Note: the PDK is modified. The flow below ran on IHP SG13G2 with a modified .lib file, in which the cells' delays, pin capacitances and power were randomly rescaled. The results are therefore not those of the original IHP SG13G2. The other PDK files (.lef, .gds, wire RC) are unchanged.

**src/rtl/seq_divide_pkg.sv**
```systemverilog
// Shared definitions for the sequential restoring divider: FSM encoding,
// counter sizing helper and result-flag bit positions.
package seq_divide_pkg;

  typedef enum logic [1:0] {
    ST_IDLE = 2'd0,
    ST_CALC = 2'd1,
    ST_FIX  = 2'd2
  } state_t;

  localparam int FLAG_DZ   = 0;
  localparam int FLAG_OV   = 1;
  localparam int NUM_FLAGS = 2;

  // Bits needed to hold any value in 0..value-1.
  function automatic int clog2(input int value);
    int result;
    result = 0;
    for (int v = value - 1; v > 0; v = v >> 1) begin
      result++;
    end
    return result;
  endfunction

endpackage

```
**src/rtl/seq_divide_if.sv**
```systemverilog
// Operand/result bundle of the divider: start/ready/done handshake plus
// operands, sign controls, results and status flags.
interface seq_divide_if #(
  parameter int width_n = 8,
  parameter int width_d = 8
);
  logic               start;
  logic [width_n-1:0] numer;
  logic [width_d-1:0] denom;
  logic               signn;
  logic               signd;
  logic               ready;
  logic               done;
  logic [width_n-1:0] quotient;
  logic [width_d-1:0] remain;
  logic               div_by_zero;
  logic               overflow;

  modport master (
    output start, numer, denom, signn, signd,
    input  ready, done, quotient, remain, div_by_zero, overflow
  );

  modport slave (
    input  start, numer, denom, signn, signd,
    output ready, done, quotient, remain, div_by_zero, overflow
  );
endinterface

```
**src/rtl/seq_divide_step.sv**
```systemverilog
// One restoring-division iteration: shift a numerator bit into the partial
// remainder and subtract the divisor when it fits.
module seq_divide_step #(
  parameter int width_d = 8
) (
  input  logic [width_d:0]   i_partial,
  input  logic [width_d-1:0] i_divisor,
  input  logic               i_bit,
  output logic [width_d:0]   o_partial,
  output logic               o_qbit
);
  logic [width_d:0] w_trial;
  logic [width_d:0] w_divisor;

  // The incoming partial is always below the divisor, so the shift never loses a set bit.
  always_comb begin
    w_trial   = (i_partial << 1) | {{width_d{1'b0}}, i_bit};
    w_divisor = {1'b0, i_divisor};
    o_qbit    = (w_trial >= w_divisor);
    o_partial = o_qbit ? (w_trial - w_divisor) : w_trial;
  end
endmodule

```
**src/rtl/seq_divide.sv**
```systemverilog
// Iterative radix-2 restoring divider, signed or unsigned per operand,
// width_n+2 enabled cycles per operation.
module seq_divide
  import seq_divide_pkg::*;
#(
  parameter int width_n = 8,
  parameter int width_d = 8
) (
  input  logic clock0,
  input  logic aclr0,
  input  logic ena0,
  seq_divide_if.slave bus
);
  localparam int CNT_W = clog2(width_n + 1);

  state_t               r_state;
  logic [CNT_W-1:0]     r_count;
  logic [width_n-1:0]   r_shift;
  logic [width_d-1:0]   r_den_mag;
  logic [width_d:0]     r_partial;
  logic                 r_neg_q;
  logic                 r_neg_r;
  logic [width_d-1:0]   r_numer_raw;
  logic [NUM_FLAGS-1:0] r_pend;
  logic [NUM_FLAGS-1:0] r_flags;
  logic                 r_ready;
  logic                 r_done;
  logic [width_n-1:0]   r_quotient;
  logic [width_d-1:0]   r_remain;

  logic                 w_numer_neg;
  logic                 w_denom_neg;
  logic [width_n-1:0]   w_numer_mag;
  logic [width_d-1:0]   w_denom_mag;
  logic                 w_is_ovf;
  logic [width_d:0]     w_step_partial;
  logic                 w_qbit;
  logic [width_d:0]     w_rem_fix;

  assign w_numer_neg = bus.signn & bus.numer[width_n-1];
  assign w_denom_neg = bus.signd & bus.denom[width_d-1];
  assign w_numer_mag = w_numer_neg ? -bus.numer : bus.numer;
  assign w_denom_mag = w_denom_neg ? -bus.denom : bus.denom;
  assign w_is_ovf    = bus.signn & bus.signd
                     & (bus.numer == {1'b1, {(width_n-1){1'b0}}})
                     & (bus.denom == {width_d{1'b1}});
  assign w_rem_fix   = r_neg_r ? -r_partial : r_partial;

  seq_divide_step #(.width_d(width_d)) u_step (
    .i_partial (r_partial),
    .i_divisor (r_den_mag),
    .i_bit     (r_shift[width_n-1]),
    .o_partial (w_step_partial),
    .o_qbit    (w_qbit)
  );

  always_ff @(posedge clock0 or posedge aclr0) begin
    if (aclr0) begin
      r_state     <= ST_IDLE;
      r_count     <= '0;
      r_shift     <= '0;
      r_den_mag   <= '0;
      r_partial   <= '0;
      r_neg_q     <= 1'b0;
      r_neg_r     <= 1'b0;
      r_numer_raw <= '0;
      r_pend      <= '0;
      r_flags     <= '0;
      r_ready     <= 1'b1;
      r_done      <= 1'b0;
      r_quotient  <= '0;
      r_remain    <= '0;
    end else if (ena0) begin
      case (r_state)
        ST_IDLE: begin
          r_done <= 1'b0;
          if (bus.start) begin
            r_shift             <= w_numer_mag;
            r_den_mag           <= w_denom_mag;
            r_partial           <= '0;
            r_neg_q             <= w_numer_neg ^ w_denom_neg;
            r_neg_r             <= w_numer_neg;
            r_numer_raw         <= width_d'(bus.numer);
            r_pend[FLAG_DZ]     <= (bus.denom == '0);
            r_pend[FLAG_OV]     <= w_is_ovf;
            r_count             <= CNT_W'(width_n);
            r_ready             <= 1'b0;
            r_state             <= ST_CALC;
          end
        end
        ST_CALC: begin
          // Quotient bits fill the numerator shift register from the bottom.
          r_partial <= w_step_partial;
          r_shift   <= {r_shift[width_n-2:0], w_qbit};
          r_count   <= r_count - CNT_W'(1);
          if (r_count == CNT_W'(1)) begin
            r_state <= ST_FIX;
          end
        end
        ST_FIX: begin
          if (r_pend[FLAG_DZ]) begin
            r_quotient <= '1;
            r_remain   <= r_numer_raw;
          end else begin
            r_quotient <= r_neg_q ? -r_shift : r_shift;
            r_remain   <= width_d'(w_rem_fix);
          end
          r_flags <= r_pend;
          r_done  <= 1'b1;
          r_ready <= 1'b1;
          r_state <= ST_IDLE;
        end
        default: begin
          r_state <= ST_IDLE;
        end
      endcase
    end
  end

  assign bus.ready       = r_ready;
  assign bus.done        = r_done;
  assign bus.quotient    = r_quotient;
  assign bus.remain      = r_remain;
  assign bus.div_by_zero = r_flags[FLAG_DZ];
  assign bus.overflow    = r_flags[FLAG_OV];
endmodule
```
**src/flat_wrapper.sv**
```systemverilog
// flat-port wrapper written by rule: the top's interface ports become plain ports
module seq_divide_flat import seq_divide_pkg::*;
#(
  parameter int width_n = 8,
  parameter int width_d = 8
)
  (clock0, aclr0, ena0, bus_start, bus_numer, bus_denom, bus_signn, bus_signd, bus_ready, bus_done, bus_quotient, bus_remain, bus_div_by_zero, bus_overflow);
  seq_divide_if #(.width_n(width_n), .width_d(width_d)) bus_i ();
  input  logic clock0;
  input  logic aclr0;
  input  logic ena0;
  input wire logic [$bits(bus_i.start)-1:0] bus_start;
  input wire logic [$bits(bus_i.numer)-1:0] bus_numer;
  input wire logic [$bits(bus_i.denom)-1:0] bus_denom;
  input wire logic [$bits(bus_i.signn)-1:0] bus_signn;
  input wire logic [$bits(bus_i.signd)-1:0] bus_signd;
  output wire logic [$bits(bus_i.ready)-1:0] bus_ready;
  output wire logic [$bits(bus_i.done)-1:0] bus_done;
  output wire logic [$bits(bus_i.quotient)-1:0] bus_quotient;
  output wire logic [$bits(bus_i.remain)-1:0] bus_remain;
  output wire logic [$bits(bus_i.div_by_zero)-1:0] bus_div_by_zero;
  output wire logic [$bits(bus_i.overflow)-1:0] bus_overflow;
  assign bus_i.start = bus_start;
  assign bus_i.numer = bus_numer;
  assign bus_i.denom = bus_denom;
  assign bus_i.signn = bus_signn;
  assign bus_i.signd = bus_signd;
  assign bus_ready = bus_i.ready;
  assign bus_done = bus_i.done;
  assign bus_quotient = bus_i.quotient;
  assign bus_remain = bus_i.remain;
  assign bus_div_by_zero = bus_i.div_by_zero;
  assign bus_overflow = bus_i.overflow;
  seq_divide #(.width_n(width_n), .width_d(width_d)) u_core (.clock0(clock0), .aclr0(aclr0), .ena0(ena0), .bus(bus_i));
endmodule
```
**config.mk**
```make
export PLATFORM = ihp-sg13g2
export DESIGN_NAME = seq_divide_flat
export DESIGN_NICKNAME = d
export VERILOG_FILES = /design/src/rtl/seq_divide_pkg.sv /design/src/rtl/seq_divide_if.sv /design/src/rtl/seq_divide_step.sv /design/src/rtl/seq_divide.sv /design/src/flat_wrapper.sv
export SDC_FILE = /design/constraint.sdc
export NUM_CORES = 1
export LEC_CHECK = 0
export BUFFER_PORTS_ARGS = -buffer_cell sg13g2_buf_2
export CORE_MARGIN = 20
export CORE_UTILIZATION = 55
export CTS_CLUSTER_DIAMETER = 50
export DETAILED_ROUTE_END_ITERATION = 8
export LIB_FILES = /design/modified/sg13g2_stdcell_typ_1p20V_25C.lib
export PLACE_DENSITY = 0.78
export SETUP_SLACK_MARGIN = 0.5
export SLEW_MARGIN = 20
export SYNTH_ARGS = -nofsm -noshare
export SYNTH_HDL_FRONTEND = slang
export SYNTH_SLANG_ARGS = --single-unit
```
**constraint.sdc**
```tcl
create_clock -name clock0 -period 1.95 [get_ports clock0]
set_input_delay 0.39 -clock clock0 [delete_from_list [all_inputs] [get_ports clock0]]
set_output_delay 0.39 -clock clock0 [all_outputs]
set_load 0.01 [all_outputs]
```
**ihp-sg13g2_excerpts/config.mk**
```make
# From ihp-sg13g2/config.mk (excerpt)
# The design's config.mk overrides what is set with ?=.
export DONT_USE_CELLS += \
sg13g2_lgcp_1 \
sg13g2_sighold \
sg13g2_slgcp_1 \
sg13g2_dfrbp_2
export IO_PLACER_V ?= Metal2
export IO_PLACER_H ?= Metal3
export MIN_ROUTING_LAYER    ?= Metal2
export MAX_ROUTING_LAYER    ?= Metal5
```
**ihp-sg13g2_excerpts/tech.lef**
```lef
# From ihp-sg13g2/lef/sg13g2_tech.lef (excerpt)
LAYER Metal2
  TYPE ROUTING ;
  DIRECTION VERTICAL ;
  PITCH 0.48 ;
  WIDTH 0.20 ;
END Metal2
LAYER Metal3
  TYPE ROUTING ;
  DIRECTION HORIZONTAL ;
  PITCH 0.42 ;
  WIDTH 0.20 ;
END Metal3
LAYER Metal4
  TYPE ROUTING ;
  DIRECTION VERTICAL ;
  PITCH 0.48 ;
  WIDTH 0.20 ;
END Metal4
LAYER Metal5
  TYPE ROUTING ;
  DIRECTION HORIZONTAL ;
  PITCH 0.42 ;
  WIDTH 0.20 ;
END Metal5
# From ihp-sg13g2/lef/sg13g2_stdcell.lef (excerpt)
SITE CoreSite
  CLASS CORE ;
  SIZE 0.48 BY 3.78 ;
END CoreSite
```
**ihp-sg13g2_excerpts/setRC.tcl**
```tcl
# From ihp-sg13g2/setRC.tcl (excerpt)
# kohm/um and pF/um, for estimates until the routed wires are extracted.
set_layer_rc -layer Metal2 -resistance 2.53519E-03 -capacitance 1.69121E-04
set_layer_rc -layer Metal3 -resistance 1.54329E-03 -capacitance 1.82832E-04
set_layer_rc -layer Metal4 -resistance 6.31424E-04 -capacitance 1.66454E-04
set_layer_rc -layer Metal5 -resistance 6.84051E-04 -capacitance 8.57431E-05
set_wire_rc -signal -resistance 2.07259E-03 -capacitance 1.73072E-04
set_wire_rc -clock -resistance 2.48603E-03 -capacitance 1.44812E-04
```
**ihp-sg13g2_excerpts/modified/cells.lib**
```liberty
/* modified .lib (not the original values) */
/* Excerpt of the modified library that the flow read. It holds, for a selection of cell families,
   the type with the most total area after synthesis of the first run. Some cells of the worst setup
   path after synthesis of the first run are included. Delay tables are given for some arcs of that
   path, cut to the rows and columns near its slews and loads. Of an arc's conditions, only those
   that set its delay on the path are kept. Further tables are examples, with their first few index
   points only. Everything else is left out. */
/* /design/modified/sg13g2_stdcell_typ_1p20V_25C.lib (modified) */
library (sg13g2_stdcell_typ_1p20V_25C) {
  delay_model : table_lookup;
  capacitive_load_unit (1,pf);
  leakage_power_unit : "1pW";
  time_unit : "1ns";
  voltage_unit : "1V";
  nom_voltage : 1.2;
  power_lut_template (POWER_7x7ds1) {
    variable_1 : input_transition_time;
    variable_2 : total_output_net_capacitance;
  }
  lu_table_template (TIMING_DELAY_7x7ds1) {
    variable_1 : input_net_transition;
    variable_2 : total_output_net_capacitance;
  }
  power_lut_template (passive_POWER_7x1ds1) {
    variable_1 : input_transition_time;
  }
  cell (sg13g2_a21o_1) {
    area : 12.7008;
    cell_leakage_power : 245.359;
    pin (X) {
      direction : "output";
      function : "((A1*A2)+B1)";
      timing () {
        related_pin : "A2";
        timing_sense : positive_unate;
        timing_type : combinational;
        when : "!B1";
        cell_fall (TIMING_DELAY_7x7ds1) {
          index_1 ("0.0186, 0.0966, 0.174");
          index_2 ("0.001, 0.0234");
          values ( \
            "0.160885, 0.264053", \
            "0.210886, 0.315107", \
            "0.245685, 0.352107" \
          );
        }
      }
    }
    pin (A1) {
      direction : "input";
      capacitance : 0.00214689;
    }
    pin (A2) {
      direction : "input";
      capacitance : 0.0022178;
    }
    pin (B1) {
      direction : "input";
      capacitance : 0.00207899;
    }
  }
  cell (sg13g2_and2_1) {
    area : 9.072;
    cell_leakage_power : 330.264;
    pin (X) {
      direction : "output";
      function : "(A*B)";
      timing () {
        related_pin : "A";
        timing_sense : positive_unate;
        timing_type : combinational;
        cell_rise (TIMING_DELAY_7x7ds1) {
          index_1 ("0.0186, 0.0966");
          index_2 ("0.001, 0.0234, 0.039");
          values ( \
            "0.0855238, 0.174256, 0.230633", \
            "0.127048, 0.217036, 0.273315" \
          );
        }
      }
    }
    pin (A) {
      direction : "input";
      capacitance : 0.00190692;
    }
    pin (B) {
      direction : "input";
      capacitance : 0.00190209;
    }
  }
  cell (sg13g2_buf_1) {
    area : 7.2576;
    cell_leakage_power : 219.531;
    pin (X) {
      direction : "output";
      function : "A";
    }
    pin (A) {
      direction : "input";
      capacitance : 0.00242183;
    }
  }
  cell (sg13g2_buf_2) {
    area : 9.072;
    pin (X) {
      direction : "output";
      function : "A";
      timing () {
        related_pin : "A";
        timing_sense : positive_unate;
        timing_type : combinational;
        cell_rise (TIMING_DELAY_7x7ds1) {
          index_1 ("0.0186, 0.0966, 0.174");
          index_2 ("0.001, 0.0468");
          values ( \
            "0.0599931, 0.135036", \
            "0.100054, 0.176254", \
            "0.125974, 0.203759" \
          );
        }
      }
    }
    pin (A) {
      direction : "input";
      capacitance : 0.00280261;
    }
  }
  cell (sg13g2_dfrbpq_1) {
    area : 48.9888;
    cell_leakage_power : 775.984;
    pin (Q) {
      direction : "output";
      function : "IQ";
      timing () {
        related_pin : "CLK";
        timing_sense : non_unate;
        timing_type : rising_edge;
        cell_rise (TIMING_DELAY_7x7ds1) {
          index_1 ("0.0186, 0.0966");
          index_2 ("0.001, 0.0234");
          values ( \
            "0.175069, 0.248143", \
            "0.217149, 0.290866" \
          );
        }
      }
    }
    pin (CLK) {
      direction : "input";
      capacitance : 0.0026035;
      internal_power () {
        rise_power (passive_POWER_7x1ds1) {
          index_1 ("0.0186, 0.0966, 0.174");
          values ( \
            "0.0109363, 0.0105539, 0.01058" \
          );
        }
      }
    }
    pin (D) {
      direction : "input";
      capacitance : 0.00133444;
    }
    pin (RESET_B) {
      direction : "input";
      capacitance : 0.00478146;
    }
    ff (IQ,IQN) {
      clear : "RESET_B'";
      clocked_on : "CLK";
      next_state : "D";
    }
  }
  cell (sg13g2_inv_1) {
    area : 5.4432;
    cell_leakage_power : 122.226;
    pin (Y) {
      direction : "output";
      function : "!(A)";
      timing () {
        related_pin : "A";
        timing_sense : negative_unate;
        timing_type : combinational;
        cell_rise (TIMING_DELAY_7x7ds1) {
          index_1 ("0.0186, 0.0966, 0.174");
          index_2 ("0.001, 0.0234, 0.039");
          values ( \
            "0.020976, 0.0865948, 0.1307", \
            "0.0406301, 0.129927, 0.175789", \
            "0.0504485, 0.164251, 0.215462" \
          );
        }
      }
    }
    pin (A) {
      direction : "input";
      capacitance : 0.0026954;
    }
  }
  cell (sg13g2_mux2_1) {
    area : 18.144;
    cell_leakage_power : 564.116;
    pin (X) {
      direction : "output";
      function : "(!S*A0)+(S*A1)";
      timing () {
        related_pin : "S";
        timing_sense : negative_unate;
        timing_type : combinational;
        when : "(A0 * !A1)";
        cell_fall (TIMING_DELAY_7x7ds1) {
          index_1 ("0.0186, 0.0966");
          index_2 ("0.001, 0.0234");
          values ( \
            "0.184347, 0.27223", \
            "0.228749, 0.316536" \
          );
        }
      }
    }
    pin (A0) {
      direction : "input";
      capacitance : 0.00225225;
    }
    pin (A1) {
      direction : "input";
      capacitance : 0.00233653;
    }
    pin (S) {
      direction : "input";
      capacitance : 0.00409075;
    }
  }
  cell (sg13g2_nand2_1) {
    area : 7.2576;
    cell_leakage_power : 177.928;
    pin (Y) {
      direction : "output";
      function : "!(A*B)";
    }
    pin (A) {
      direction : "input";
      capacitance : 0.00274163;
    }
    pin (B) {
      direction : "input";
      capacitance : 0.00282921;
    }
  }
  cell (sg13g2_nand3_1) {
    area : 9.072;
    pin (Y) {
      direction : "output";
      function : "!(A*B*C)";
      timing () {
        related_pin : "B";
        timing_sense : negative_unate;
        timing_type : combinational;
        cell_rise (TIMING_DELAY_7x7ds1) {
          index_1 ("0.0966, 0.174, 0.3294");
          index_2 ("0.001, 0.0234");
          values ( \
            "0.0952685, 0.227826", \
            "0.120458, 0.286246", \
            "0.153479, 0.377964" \
          );
        }
      }
    }
    pin (A) {
      direction : "input";
      capacitance : 0.00273578;
    }
    pin (B) {
      direction : "input";
      capacitance : 0.00285902;
    }
    pin (C) {
      direction : "input";
      capacitance : 0.00283021;
    }
  }
  cell (sg13g2_nor2_1) {
    area : 7.2576;
    cell_leakage_power : 138.482;
    pin (Y) {
      direction : "output";
      function : "!(A+B)";
      timing () {
        related_pin : "A";
        timing_sense : negative_unate;
        timing_type : combinational;
        cell_rise (TIMING_DELAY_7x7ds1) {
          index_1 ("0.0186, 0.0966, 0.174");
          index_2 ("0.001, 0.0234, 0.039");
          values ( \
            "0.0432063, 0.178105, 0.270577", \
            "0.0675789, 0.210161, 0.302945", \
            "0.080822, 0.238132, 0.332099" \
          );
        }
      }
    }
    pin (A) {
      direction : "input";
      capacitance : 0.00325353;
    }
    pin (B) {
      direction : "input";
      capacitance : 0.00312339;
    }
  }
  cell (sg13g2_o21ai_1) {
    area : 9.072;
    cell_leakage_power : 246.948;
    pin (Y) {
      direction : "output";
      function : "!((A1+A2)*B1)";
      timing () {
        related_pin : "A2";
        timing_sense : negative_unate;
        timing_type : combinational;
        cell_rise (TIMING_DELAY_7x7ds1) {
          index_1 ("0.0186, 0.0966");
          index_2 ("0.001, 0.0234, 0.039");
          values ( \
            "0.0695957, 0.257473, 0.385246", \
            "0.104598, 0.29987, 0.428062" \
          );
        }
      }
      internal_power () {
        related_pin : "B1";
        rise_power (POWER_7x7ds1) {
          index_1 ("0.0186, 0.0966, 0.174");
          index_2 ("0.001, 0.0234, 0.039");
          values ( \
            "0.00158805, 0.00206962, 0.00206247", \
            "0.00144423, 0.0018483, 0.00188484", \
            "0.00158327, 0.00171265, 0.00184052" \
          );
        }
      }
    }
    pin (A1) {
      direction : "input";
      capacitance : 0.00296696;
    }
    pin (A2) {
      direction : "input";
      capacitance : 0.00293973;
    }
    pin (B1) {
      direction : "input";
      capacitance : 0.00282447;
    }
  }
  cell (sg13g2_or2_1) {
    area : 9.072;
    cell_leakage_power : 251.62;
    pin (X) {
      direction : "output";
      function : "(A+B)";
      timing () {
        related_pin : "A";
        timing_sense : positive_unate;
        timing_type : combinational;
        cell_rise (TIMING_DELAY_7x7ds1) {
          index_1 ("0.0186, 0.0966");
          index_2 ("0.001, 0.0234");
          values ( \
            "0.064258, 0.139469", \
            "0.106625, 0.182432" \
          );
        }
      }
    }
    pin (A) {
      direction : "input";
      capacitance : 0.00246875;
    }
    pin (B) {
      direction : "input";
      capacitance : 0.00229712;
    }
  }
  cell (sg13g2_xnor2_1) {
    area : 14.5152;
    cell_leakage_power : 264.883;
    pin (Y) {
      direction : "output";
      function : "!(A^B)";
      timing () {
        related_pin : "A";
        timing_sense : non_unate;
        timing_type : combinational;
        cell_rise (TIMING_DELAY_7x7ds1) {
          index_1 ("0.0186, 0.0966");
          index_2 ("0.001, 0.0234, 0.039");
          values ( \
            "0.0924734, 0.316906, 0.46979", \
            "0.139294, 0.371591, 0.525094" \
          );
        }
      }
      internal_power () {
        related_pin : "B";
        rise_power (POWER_7x7ds1) {
          index_1 ("0.0186, 0.0966");
          index_2 ("0.001, 0.0234, 0.039");
          values ( \
            "0.00827285, 0.00823846, 0.00805078", \
            "0.00792217, 0.00808612, 0.00804628" \
          );
        }
      }
    }
    pin (A) {
      direction : "input";
      capacitance : 0.00483474;
    }
    pin (B) {
      direction : "input";
      capacitance : 0.00437595;
    }
  }
}
```
(results with the modified .lib)
**Cells and area after synthesis of the first run, for the excerpt's cell types**

Cells by type:

| cell | count | area of all instances (um2) |
|---|---|---|
| dfrbpq_1 | 62 | 3037.3 |
| xnor2_1 | 28 | 406.4 |
| o21ai_1 | 40 | 362.9 |
| nand2_1 | 41 | 297.6 |
| nor2_1 | 33 | 239.5 |
| mux2_1 | 12 | 217.7 |
| a21o_1 | 17 | 215.9 |
| inv_1 | 39 | 212.3 |
| buf_1 | 21 | 152.4 |
| nand3_1 | 11 | 99.8 |
| buf_2 | 5 | 45.4 |
| or2_1 | 4 | 36.3 |
| and2_1 | 3 | 27.2 |
| types not in the excerpt (17) | 115 | 1265.9 |
| total | 431 | 6616.5 |

**Cell delays on the worst setup path before layout of the first run**

OpenSTA, ideal clock, no wires.

- Path type: flip-flop to flip-flop
- Launch clock arrival: 0.0000 ns

Arcs:

| cell | arc | transitions | slew at the input (ns) | fanout | output load (pF) | cell delay (ns) | output arrival (ns) |
|---|---|---|---|---|---|---|---|
| dfrbpq_1 | CLK to Q | rise to rise | 0.0000 | 1 | 0.0186 | 0.2222 | 0.2222 |
| buf_16 | A to X | rise to rise | 0.0946 | 9 | 0.0272 | 0.1048 | 0.3270 |
| nand2b_2 | B to Y | rise to fall | 0.0260 | 3 | 0.0072 | 0.0728 | 0.3998 |
| a21o_1 | A2 to X | fall to fall | 0.0637 | 1 | 0.0028 | 0.1979 | 0.5977 |
| buf_2 | A to X | fall to fall | 0.0435 | 5 | 0.0154 | 0.0986 | 0.6963 |
| o21ai_1 | A2 to Y | fall to rise | 0.0399 | 3 | 0.0079 | 0.1376 | 0.8338 |
| nand4_1 | C to Y | rise to fall | 0.1376 | 1 | 0.0028 | 0.2154 | 1.0493 |
| nand3_1 | B to Y | fall to rise | 0.1306 | 1 | 0.0028 | 0.1185 | 1.1677 |
| buf_2 | A to X | rise to rise | 0.0846 | 4 | 0.0186 | 0.1231 | 1.2908 |
| mux2_1 | S to X | rise to fall | 0.0548 | 1 | 0.0021 | 0.2093 | 1.5001 |
| nand2b_1 | A_N to Y | fall to fall | 0.0443 | 1 | 0.0013 | 0.1248 | 1.6249 |

- Arrival time: 1.6249 ns
- Required time: 1.8029 ns
- Path slack: 0.1780 ns

(results with the modified .lib)
==> impl.org, run 1 <==
** Power
- The clock network burns 19.0% of the power.
- In this run switching power makes up 28.5% of total power.
- Switching Power :: 1.77 mW
- Combinational cells account for 37.7% of the total power.
- Leakage power :: 408 nW
- Power per cell area :: 765 mW/mm2
- Relative contribution of sequential cells to total power :: 43.3%
- IR analysis of the VDD net gives a maximum drop of 0.0179 V.
- Cell-internal power :: 4.44 mW
- The completed layout was analyzed and its total power is 6.21 mW.

** Timing
- FMAX :: 492 MHz
- Of the available clock period, the critical path in the final layout requires 104%.
- Accumulated negative setup slack :: -163 ps
- Least setup slack across all paths after layout :: -83.3 ps
- Final hold viol count :: 0
- Setup repair after global routing could not meet its margin everywhere.
- The worst pin sits at a relative slew slack of 86.0%.
- Number of max-fanout violations in the final report :: 1
- The max-slew violation total from the final report is 0.
- Clock Skew :: 10.0 ps
- Setup violations remaining at the end of the flow were counted as 4.
- For the pin with the worst max-slew slack, the measured transition is 351 ps.
- Min cycle time layout :: 2030 ps

** Hold path
- Worst Hold Class :: input pin to register
- In this run the most critical hold path is launched from bus_denom[0].

** Floorplan
- Tap cells :: 0
- Cell Rows :: 28
- The die covers 0.0224 mm2.
- Ports :: 42
- The initial utilization of the core area, before any placement, comes to 57.1%.
- Die extent in x :: 150 um
- The core region is 0.0116 mm2.
- The floorplan step set the die height to 150 um.

** Critical path
- Data arrives at the worst endpoint at 2240 ps.
- FF-to-FF Start :: u_core.r_den_mag[1]
- The setup path with the least slack is of type register to register.
- STA classifies the critical path startpoint as a register.
- In this run the worst path has a maximum fanout of 5.
- STA classifies the critical path endpoint as a register.
- Critical path origin :: u_core.r_den_mag[1]
- Data required time of the critical path :: 2150 ps

** Place
- In this run the tool buffered the top-level ports with 41 buffer cells.
- Routability-driven placement finished with a final weighted congestion of 0.511.
- Total half-perimeter wirelength after legalization and detailed placement :: 9.78 mm
- Prior to clock tree synthesis, the placed netlist has a worst setup slack of -46.7 ps.

** Synth
- After synthesis, flip-flops and latches occupy 45.9% of the total area.
- In this run, distinct cell masters in the synthesized netlist total 30.
- Total number of yosys warnings :: 1
- Dividing the synthesized area by the synthesized cell count gives 15.4 um2.
- Count of state elements after synthesis :: 62
- Syn Std Cell Area :: 0.00662 mm2
- Synthesized instance count :: 431
- The number of nets in the synthesized netlist is 453.
- Synth Flop Type :: sg13g2_dfrbpq_1

** Clocking
- CTS root buffer :: sg13g2_buf_4
- TritonCTS clock tree :: done
- The H-tree was split into 4 levels.
- The number of hold buffers added after CTS was 0.
- After clock tree synthesis, the clock-pin slew on the worst setup and hold paths is 40 ps.
- Count of clock tree sinks :: 62
- CTS max path bufs :: 2
- TritonCTS created 17 clock buffers.
- Clock latency on the worst-skew pair, taken at its later pin, is 370 ps.

** Final layout
- From synthesis to final layout, the design area changed by 22.7%.
- At the end of the flow the core is filled with cells to 70.1%.
- Most common cell after layout, fill and taps aside :: sg13g2_buf_1
- Proportion of layout cells with a drive suffix above 1 :: 18.0%
- Commonest non-fill, non-tap cells in the layout :: sg13g2_buf_1 (87), sg13g2_dfrbpq_1 (57), sg13g2_buf_2 (50)
- The final layout contains 571 nets.
- Count of inserted antenna diode cells :: 0

** Global routing
- The number of global-route vias before repair came to 3324.
- For this run, the total global-route usage over all layers was measured as 8.20%.
- Number of antenna violations at the first check in global routing :: 0
- Total congestion overflow after global routing :: 0
- The first global-routing pass estimated 20.8 mm of wire.
- Largest net degree at the start of global routing :: 17

** Route
- After detailed routing, the average wire length per cell comes to 24.2 um.
- Remaining routing DRC violations :: 0
- Remaining antenna violation count after routing :: 0
- Number of optimization iterations in the first detailed-route pass :: 4
- For this block, the via count after detailed routing is 3591.
- In the routed layout, each cell is associated on average with a via count of 6.40.
- Routed Wire Length :: 13.6 mm
- The detailed router finished its first iteration with 271 violations.

** Status
- The checks that failed: max-fanout violations, negative setup slack.
- The flow ran to the end, but the final reports show violations.

** Flow run
- Max cap viols :: 0
critical path, cell delays in order, from the launching register on:
cell and delay [ps]:
sg13g2_dfrbpq_2 210, sg13g2_nand2b_2 170, sg13g2_a21o_1 290, sg13g2_nand3_1 130
sg13g2_buf_2 130, sg13g2_nand4_1 220, sg13g2_nand3_1 130, sg13g2_buf_2 120
sg13g2_buf_1 100, sg13g2_buf_8 90, sg13g2_nand2b_1 110, sg13g2_nand3_1 150
path summary, 6_finish.rpt:
path / end / slack [ps] / cells past startpoint
worst max-delay path: u_core.r_partial[1] / -80 / 11
worst min-delay path: u_core.r_den_mag[0] / 280 / 2
worst max register to register: u_core.r_partial[1] / -80 / 11
worst min register to register: u_core.bus.done / 350 / 2
max in group asynchronous: u_core.bus.remain[6] / 1080 / 4
min in group asynchronous: u_core.r_count[3] / 300 / 2
registers in the layout, indices dropped and copies added (netlist names):
name                 count
u_core.r_neg_r           1
u_core.r_partial         8
u_core.r_shift           8
u_core.bus.ready         1
u_core.r_flags           2
u_core.r_den_mag         8
u_core.bus.done          1
u_core.bus.remain        8
u_core.r_count           4
u_core.r_numer_raw       8
u_core.bus.quotient      8
u_core.r_state           2
u_core.r_neg_q           1
u_core.r_pend            2
kinds of logic (layout without fill, tap and decap cells):
family | count (synthesis) | count (layout) | synth area share [%]
and+or+nand+nor | 155 | 155 | 20.0
AOI/OAI and AO/OA | 102 | 102 | 16.3
buffers and inverters | 67 | 197 | 7.24
DFF | 62 | 62 | 45.9
xor gates and xnor gates | 33 | 33 | 7.24
muxes | 12 | 12 | 3.29
area by class of cell:
class / count / area (um2)
timing repair buffer: 127 / 1140
sequential: 62 / 3050
clock buffer: 31 / 497
multi-input combinational: 302 / 3220
fill: 550 / 3460
inverter: 39 / 214
power groups by stage:
stage               clock network [mW]  logic, mW  registers [mW]
detailed placement                   0       2.01            2.69
global placement                     0       1.96            2.66
finish                            1.18       2.34            2.69
global route                      1.24       2.57            2.74
CTS                               1.19       2.17            2.67
floorplan                            0       1.63            2.61
synth_stat cells, drive strengths merged (2+ instances only):
| library cell | count | area (um2) |
|---|---|---|
| a21o | 17 | 216 |
| a21oi | 18 | 163 |
| nand2b | 13 | 123 |
| nand3 | 11 | 99.8 |
| inv | 39 | 212 |
| nor2 | 33 | 240 |
| mux2 | 12 | 218 |
| nor3 | 14 | 127 |
| nand2 | 41 | 298 |
| and3 | 2 | 25.4 |
| o21ai | 40 | 363 |
| a22oi | 15 | 163 |
| a221oi | 12 | 174 |
| xnor2 | 28 | 406 |
| or2 | 4 | 36.3 |
| xor2 | 5 | 72.6 |
| nand4 | 7 | 76.2 |
| nor2b | 18 | 167 |
| and2 | 3 | 27.2 |
| buf | 28 | 267 |
| dfrbpq | 62 | 3040 |
| nor4 | 6 | 65.3 |
what timing repair did:
action	4_1_cts	5_1_grt
pin swaps	16	19
gates resized for setup	13	23
setup buffers	24	15
endpoints found under the setup margin	20	38
endpoints found under the hold margin	0	0
per-stage QoR:
step	area [um2]	std cells	hold slack [ps]
after floorplan	6650	431	318
after global placement	7100	491	327
after detailed placement	7100	491	335
after CTS	7900	546	269
after global routing	8120	561	250
final	8120	561	278
routing by layer:
metal	share of wire, %	wire length, um	global-route usage [%]
Metal5	0	0	0
Metal2	51	6870	20.8
Metal3	43	5820	12.6
Metal4	6.5	884	0.418
No activity file was read; power rests on OpenSTA's default activity.
==> run 2: changes to the inputs <==
REMOVE_ABC_BUFFERS = 1   (was unset)
(results with the modified .lib)
==> run 2 against run 1 <==
- the flow still finishes with violations (max-fanout violations, negative setup slack)
- sequential power about the same
- register-to-register slack gained 20 ps
- largest cell class unchanged
- maximum frequency increased by 0.92%
- combinational power increased by 7%
- largest power group unchanged
- power increased by 0.74%
- clock skew is 0.54 ps lower
- setup slack improved by 19 ps
- clock power decreased by 10%
==> impl.org, run 2 (same netlist as run 1, synthesis figures left out) <==
** Timing
- For the pin with the worst max-slew slack, the measured transition is 374 ps.
- Derived from the worst setup path, the maximum achievable clock frequency is 496 MHz.
- The max-slew violation total from the final report came to 0.
- Final hold viol count :: 0
- The max-fanout violation count was 1.
- After routing, the total negative slack on setup checks comes to -237 ps.
- Setup repair after global routing could not meet its margin everywhere.
- On the final layout, the worst clock skew is 9.46 ps.
- Period utilisation layout :: 103%
- Setup violations remaining at the end of the flow were counted as 6.
- In this run the tightest slew margin relative to its limit is 85.1%.
- Subtracting the final worst setup slack from the clock period gives 2010 ps.
- Least setup slack across all paths after layout :: -64.7 ps
- Across all hold checks on the routed design, the worst slack comes to 269 ps.

** Clocking
- Clock-pin slew was measured on the worst setup and hold paths at 40 ps.
- CTS max path bufs :: 2
- The root buffer cell chosen for the clock tree is sg13g2_buf_4.
- CTS H-Tree Depth :: 4
- The clock drives 62 sinks.
- Number of buffers created by CTS :: 17
- For the worst-skew pair, the clock arrives at the later sink with an insertion delay of 370 ps.
- TritonCTS built the clock tree.
- In this run, post-CTS hold repair placed 0 buffers.

** Place
- # port buffers :: 41
- Including well taps, the total number of placed cells is 490.
- The congestion estimate from routability-driven global placement came to 0.511.
- Total half-perimeter wirelength after legalization and detailed placement :: 9.89 mm

** Route
- Iter 0 DRT Violations :: 300
- In the final routing, the length of wire on Metal2 measures 7.30 mm.
- The first detailed-routing pass took 5 iterations.
- Total number of vias :: 3516
- Routed signal wires occupy layers up through Metal5.
- Wires add up to 13.9 mm.
- Per-cell routed wire length :: 25.0 um
- The detail route stage leaves a number of antenna-violating nets equal to 0.
- DR WL Metal3 :: 5.80 mm
- Routed via count divided by cell count :: 6.30
- In the routed design, unresolved DRC markers number 0.
- Metal4 Routed Length :: 801 um

** Floorplan
- Initial core utilization :: 57.1%
- Die extent in x :: 150 um
- The die is 150 um tall.
- The die covers 0.0224 mm2.
- The design received a total of 0 well taps at floorplan.
- In this run the count of I/O pins placed on the die edge is 42.
- In this run the standard cell core region covers 0.0116 mm2.
- Cell Rows :: 28

** Critical path
- Terminus of the critical flop-to-flop path :: u_core.r_partial[2]
- Worst-path maximum fanout :: 3
- The worst register-to-register path has a depth of 9.
- Slack of the worst reg-to-reg path :: -60 ps
- Arrival @ worst endpoint :: 2240 ps
- FF-to-FF Start :: u_core.r_den_mag[1]
- The worst setup path is launched from a register.
- Data required time of the critical path :: 2170 ps
- Start-to-end type of the worst setup path :: register to register
- Type of destination of the critical path :: register

** Global routing
- Global-route wire length before repair :: 21.0 mm
- Across every metal layer, demand over resource in global routing totals 8.33%.
- Number of global-route vias before repair :: 3324
- The initial antenna violation count is 0.
- Entering global routing, the biggest net connects 17 pins.
- Total congestion overflow after global routing :: 0

** Hold path
- Counting instances, the worst hold path has a depth of 3.
- For hold timing, the worst endpoint is u_core.r_numer_raw[2].
- Hold Path Origin :: bus_numer[2]
- The min-delay analysis places its worst path in the category input pin to register.

** Status
- Outcome :: complete, but fails checks
- Violated checks :: max-fanout violations, negative setup slack

** Power
- VDD sags by at most 0.0128 V.
- Summed over all cells, the static leakage comes to 417 nW.
- Power per cell area :: 768 mW/mm2

** Final layout
- Final Net Count :: 580
- Of the cells placed in the final design, the portion with a size suffix greater than 1 is 18.8%.
- Post-route core utilization :: 70.4%
- Relative to the synthesized area, the layout overhead comes to 23.2%.
- Count of inserted antenna diode cells :: 0
- Most common cell after layout, fill and taps aside :: sg13g2_buf_1
- In the layout the commonest cells are sg13g2_buf_1 (76), sg13g2_dfrbpq_1 (56), sg13g2_buf_2 (50).
- The finished layout holds 558 standard cells, fillers aside.

** Flow run
- Max cap viols :: 0
==> run 2: changes by cell type in the layout (fill, tap and decap cells not counted), moves of 2 or more <==
cell,before,now
sg13g2_nor3_2,5,3
sg13g2_inv_1,38,41
sg13g2_nor3_1,9,11
sg13g2_buf_1,87,76
sg13g2_buf_4,1,4
sg13g2_buf_8,17,20
==> run 2: worst max-delay path by stage <==
| stage | from | cells after the start | end |
|---|---|---|---|
| after detailed placement | bus_numer[1] | 8 | u_core.r_shift[7] |
| after CTS | u_core.r_den_mag[1] | 7 | u_core.r_partial[6] |
| final | u_core.r_den_mag[1] | 9 | u_core.r_partial[2] |
| after global placement | u_core.r_den_mag[1] | 7 | u_core.r_partial[6] |
| after floorplan | ena0 | 5 | u_core.r_numer_raw[0] |
| after global routing | u_core.r_den_mag[1] | 9 | u_core.r_partial[5] |
==> run 2: layout make-up <==
class,count,area [um2]
Timing Repair Buffer,136,1280
Sequential cell,62,3050
Fill cell,528,3430
Multi-Input combinational cell,302,3210
Clock buffer,17,392
Clock inverter,2,10.9
Inverter,39,212
==> run 2: routing by layer <==
metal	global-route usage, %	up-vias
Metal5	0	-
Metal4	0.0837	6
Metal3	12.3	139
Metal2	22.2	1604
Metal1	-	1767
==> run 2: power breakdown <==
| group | internal [mW] | switching [mW] |
|---|---|---|
| sequential | 2.41 | 0.282 |
| combinational | 1.34 | 1.16 |
| clock | 0.705 | 0.359 |
==> run 2: stage by stage <==
step	total power [mW]	setup slack (ps)	instance area, um2
after floorplan	4.06	-405	6350
after global placement	4.61	73.6	7090
after detailed placement	4.69	-64.3	7090
after CTS	6.04	45.5	7870
after global routing	6.58	-221	8150
final	6.26	-64.7	8150
==> run 2: timing repair <==
action,CTS,global route
setup endpoints to repair,34,38
cloned,0,0
resized for setup,24,26
pin swaps,31,24
setup buffers,37,12
==> run 2: worst max-delay path, stage by stage, from the launching register on <==
cell and delay [ps]:
sg13g2_dfrbpq_2 210, sg13g2_nand2b_2 170, sg13g2_buf_1 90, sg13g2_a21o_1 220, sg13g2_o21ai_1 230, sg13g2_nand4_1 260, sg13g2_nand3_1 190, sg13g2_buf_1 140
sg13g2_mux2_1 210, sg13g2_nand2b_1 140
==> run 3: changes to the inputs <==
RECOVER_POWER = 25   (was unset)
(results with the modified .lib)
==> run 3 against run 2 <==
- the run still ends with max-fanout violations, negative setup slack unresolved
- non-clock buffer count is the same
- first-iteration DRC count fell by 2.7%
- critical path depth is the same
- sequential power about the same
==> impl.org, run 3 (same netlist as run 1, synthesis figures left out) <==
** Status
- Outcome :: complete, but fails checks
- Violated checks :: max-fanout violations, negative setup slack

** Route
- After detailed routing, the Metal4 layer carries 803 um of wire.
- After detailed routing, the average wire length per cell comes to 25.1 um.
- The first routing iteration left 292 violations.
- The pre-antenna-repair detailed-routing pass consisted of 5 iterations.
- Wire length the detailed router placed on Metal2 :: 7.38 mm
- Routed Wire Length :: 14.0 mm
- Once detail routing completed, the nets flagged for antenna violations numbered 0.
- After detailed routing, the number of vias per cell comes to 6.27.
- For this run, design rule violations remaining after detail routing come to 0.
- Total number of vias :: 3499
- DR WL Metal3 :: 5.79 mm

** Timing
- FMAX :: 495 MHz
- Final hold viol count :: 0
- Setup repair after global routing could not meet its margin everywhere.
- Clock skew on the completed layout was measured at 9.11 ps.
- Setup violations remaining at the end of the flow were counted as 6.
- Number of max-fanout violations in the final report :: 1
- Least setup slack across all paths after layout :: -71.1 ps
- The routed design could run at a clock period as short as 2020 ps.
- Worst rel slew slack :: 85.2%
- At the pin with the least slew margin, the transition time is 370 ps.
- Period utilisation layout :: 104%
- The max-slew violation total from the final report was 0.

** Power
- VDD sags by at most 0.0129 V.
- Fraction of power spent switching nets :: 28.9%
- Of the total power, combinational logic draws 39.9%.
- For this design the ratio of total power to cell area is 769 mW/mm2.
- Summing internal, switching and leakage power gives 6.26 mW.
- Clk network pwr share :: 17.0%
- Summed over all nets, the switching power comes to 1.81 mW.
- Relative contribution of sequential cells to total power :: 43.1%
- Cell-internal power :: 4.45 mW
- In this run the static leakage power is 417 nW.

** Final layout
- Final Net Count :: 580
- Count of inserted antenna diode cells :: 0
- Most common cell after layout, fill and taps aside :: sg13g2_buf_1
- Commonest non-fill, non-tap cells in the layout :: sg13g2_buf_1 (79), sg13g2_dfrbpq_1 (56), sg13g2_buf_2 (48)
- P&R area growth vs syn :: 22.9%
- Proportion of layout cells with a drive suffix above 1 :: 18.3%
- With fillers left out, the area of the finished cells amounts to 0.00813 mm2.

** Floorplan
- Height of the die :: 150 um
- Die extent in x :: 150 um
- Tap cells :: 0
- Initial core utilization :: 57.1%
- The core region is 0.0116 mm2.
- Total Die Area :: 0.0224 mm2
- Ports :: 42
- In this run the core area contains 28 standard-cell rows.

** Critical path
- Type of destination of the critical path :: register
- In this run the worst path has a maximum fanout of 3.
- Setup crit start kind :: register
- STA puts the critical path data required time at 2170 ps.
- Arrival @ worst endpoint :: 2250 ps
- The critical path is of the register to register type.

** Clocking
- Clk slew on worst S/H paths :: 40 ps
- CTS max path bufs :: 2
- TritonCTS built the clock tree.
- Clock tree synthesis selected as its root buffer the cell sg13g2_buf_4.
- The tree built by TritonCTS fans out to 62 sinks.
- Latest clock arrival within the worst-skew pair :: 370 ps
- In this run, CTS created clock tree buffers numbering 17.
- CTS H-Tree Depth :: 4

** Global routing
- Global-route wire length before repair :: 21.0 mm
- The number of global-route vias before repair is 3324.
- The initial antenna violation count was 0.
- Entering global routing, the biggest net connects 17 pins.
- Tot GR Track Use :: 8.33%
- Summed over all layers, the global routing overflow is 0.

** Flow run
- Max cap viols :: 0

** Place
- # port buffers :: 41
- Placer Congestion :: 0.511
- Total half-perimeter wirelength after legalization and detailed placement :: 9.89 mm
- Post-placement cell area :: 0.00709 mm2

** Hold path
- Worst Hold Class :: input pin to register
run 3: cell types whose count changed in the layout (fill, tap and decap cells not counted):
cell          delta
sg13g2_buf_1     +3
sg13g2_buf_2     -2
sg13g2_buf_8     -1
run 3: layout make-up:
class                      count  area (um2)
fill                         532        3450
multi-input combinational    302        3210
sequential                    62        3050
timing repair buffer         136        1260
clock buffer                  17         392
inverter                      39         212
clock inverter                 2        10.9
run 3: routing by layer:
metal   share of wire [%]  up-vias  global-route usage, %
Metal2                 53     1591                   22.2
Metal1                  -     1765                      -
Metal5               0.16        -                      0
Metal4                5.7        3                 0.0837
Metal3                 41      140                   12.3
run 3: worst paths after layout:
path	start	endpoint	slack, ps	cells past startpoint
worst max register to register	u_core.r_den_mag[1]	u_core.r_partial[2]	-70	9
min in group asynchronous	aclr0	u_core.r_den_mag[5]	390	2
max in group asynchronous	aclr0	u_core.r_shift[2]	980	4
worst min register to register	u_core.bus.remain[6]	u_core.bus.remain[6]	350	2
worst min-delay path	bus_numer[2]	u_core.r_numer_raw[2]	270	3
worst max-delay path	u_core.r_den_mag[1]	u_core.r_partial[2]	-70	9
run 3: through the flow:
stage                     std cells  setup slack (ps)  hold slack (ps)  TNS [ps]  util, %
after global routing            558              -221              243     -1360     70.2
after CTS                       546              45.5              261         0     67.9
after global placement          490              73.6              333         0     61.2
final                           558             -71.1              266      -266     70.2
after detailed placement        490             -64.3              346     -89.7     61.2
after floorplan                 403              -405              318     -6540        -
run 3: power groups by stage:
stage	clock, mW	sequential, mW	combinational [mW]
2_1_floorplan	0	2.66	1.39
3_3_place_gp	0	2.66	1.94
3_5_place_dp	0	2.68	2.01
4_1_cts	1.08	2.67	2.29
5_1_grt	1.14	2.73	2.71
6_report	1.06	2.69	2.50
run 3: timing repair:
action,CTS,global route
pin swaps,31,24
hold buffers,0,0
gates resized for setup,24,26
setup buffers,37,12
endpoints found under the setup margin,34,38
run 3: worst max-delay path, cell delays in order (launching register included):
cell,delay [ps]
sg13g2_dfrbpq_2,210
sg13g2_nand2b_2,180
sg13g2_buf_1,90
sg13g2_a21o_1,220
sg13g2_o21ai_1,240
sg13g2_nand4_1,260
sg13g2_nand3_1,190
sg13g2_buf_1,140
sg13g2_mux2_1,210
sg13g2_nand2b_1,140
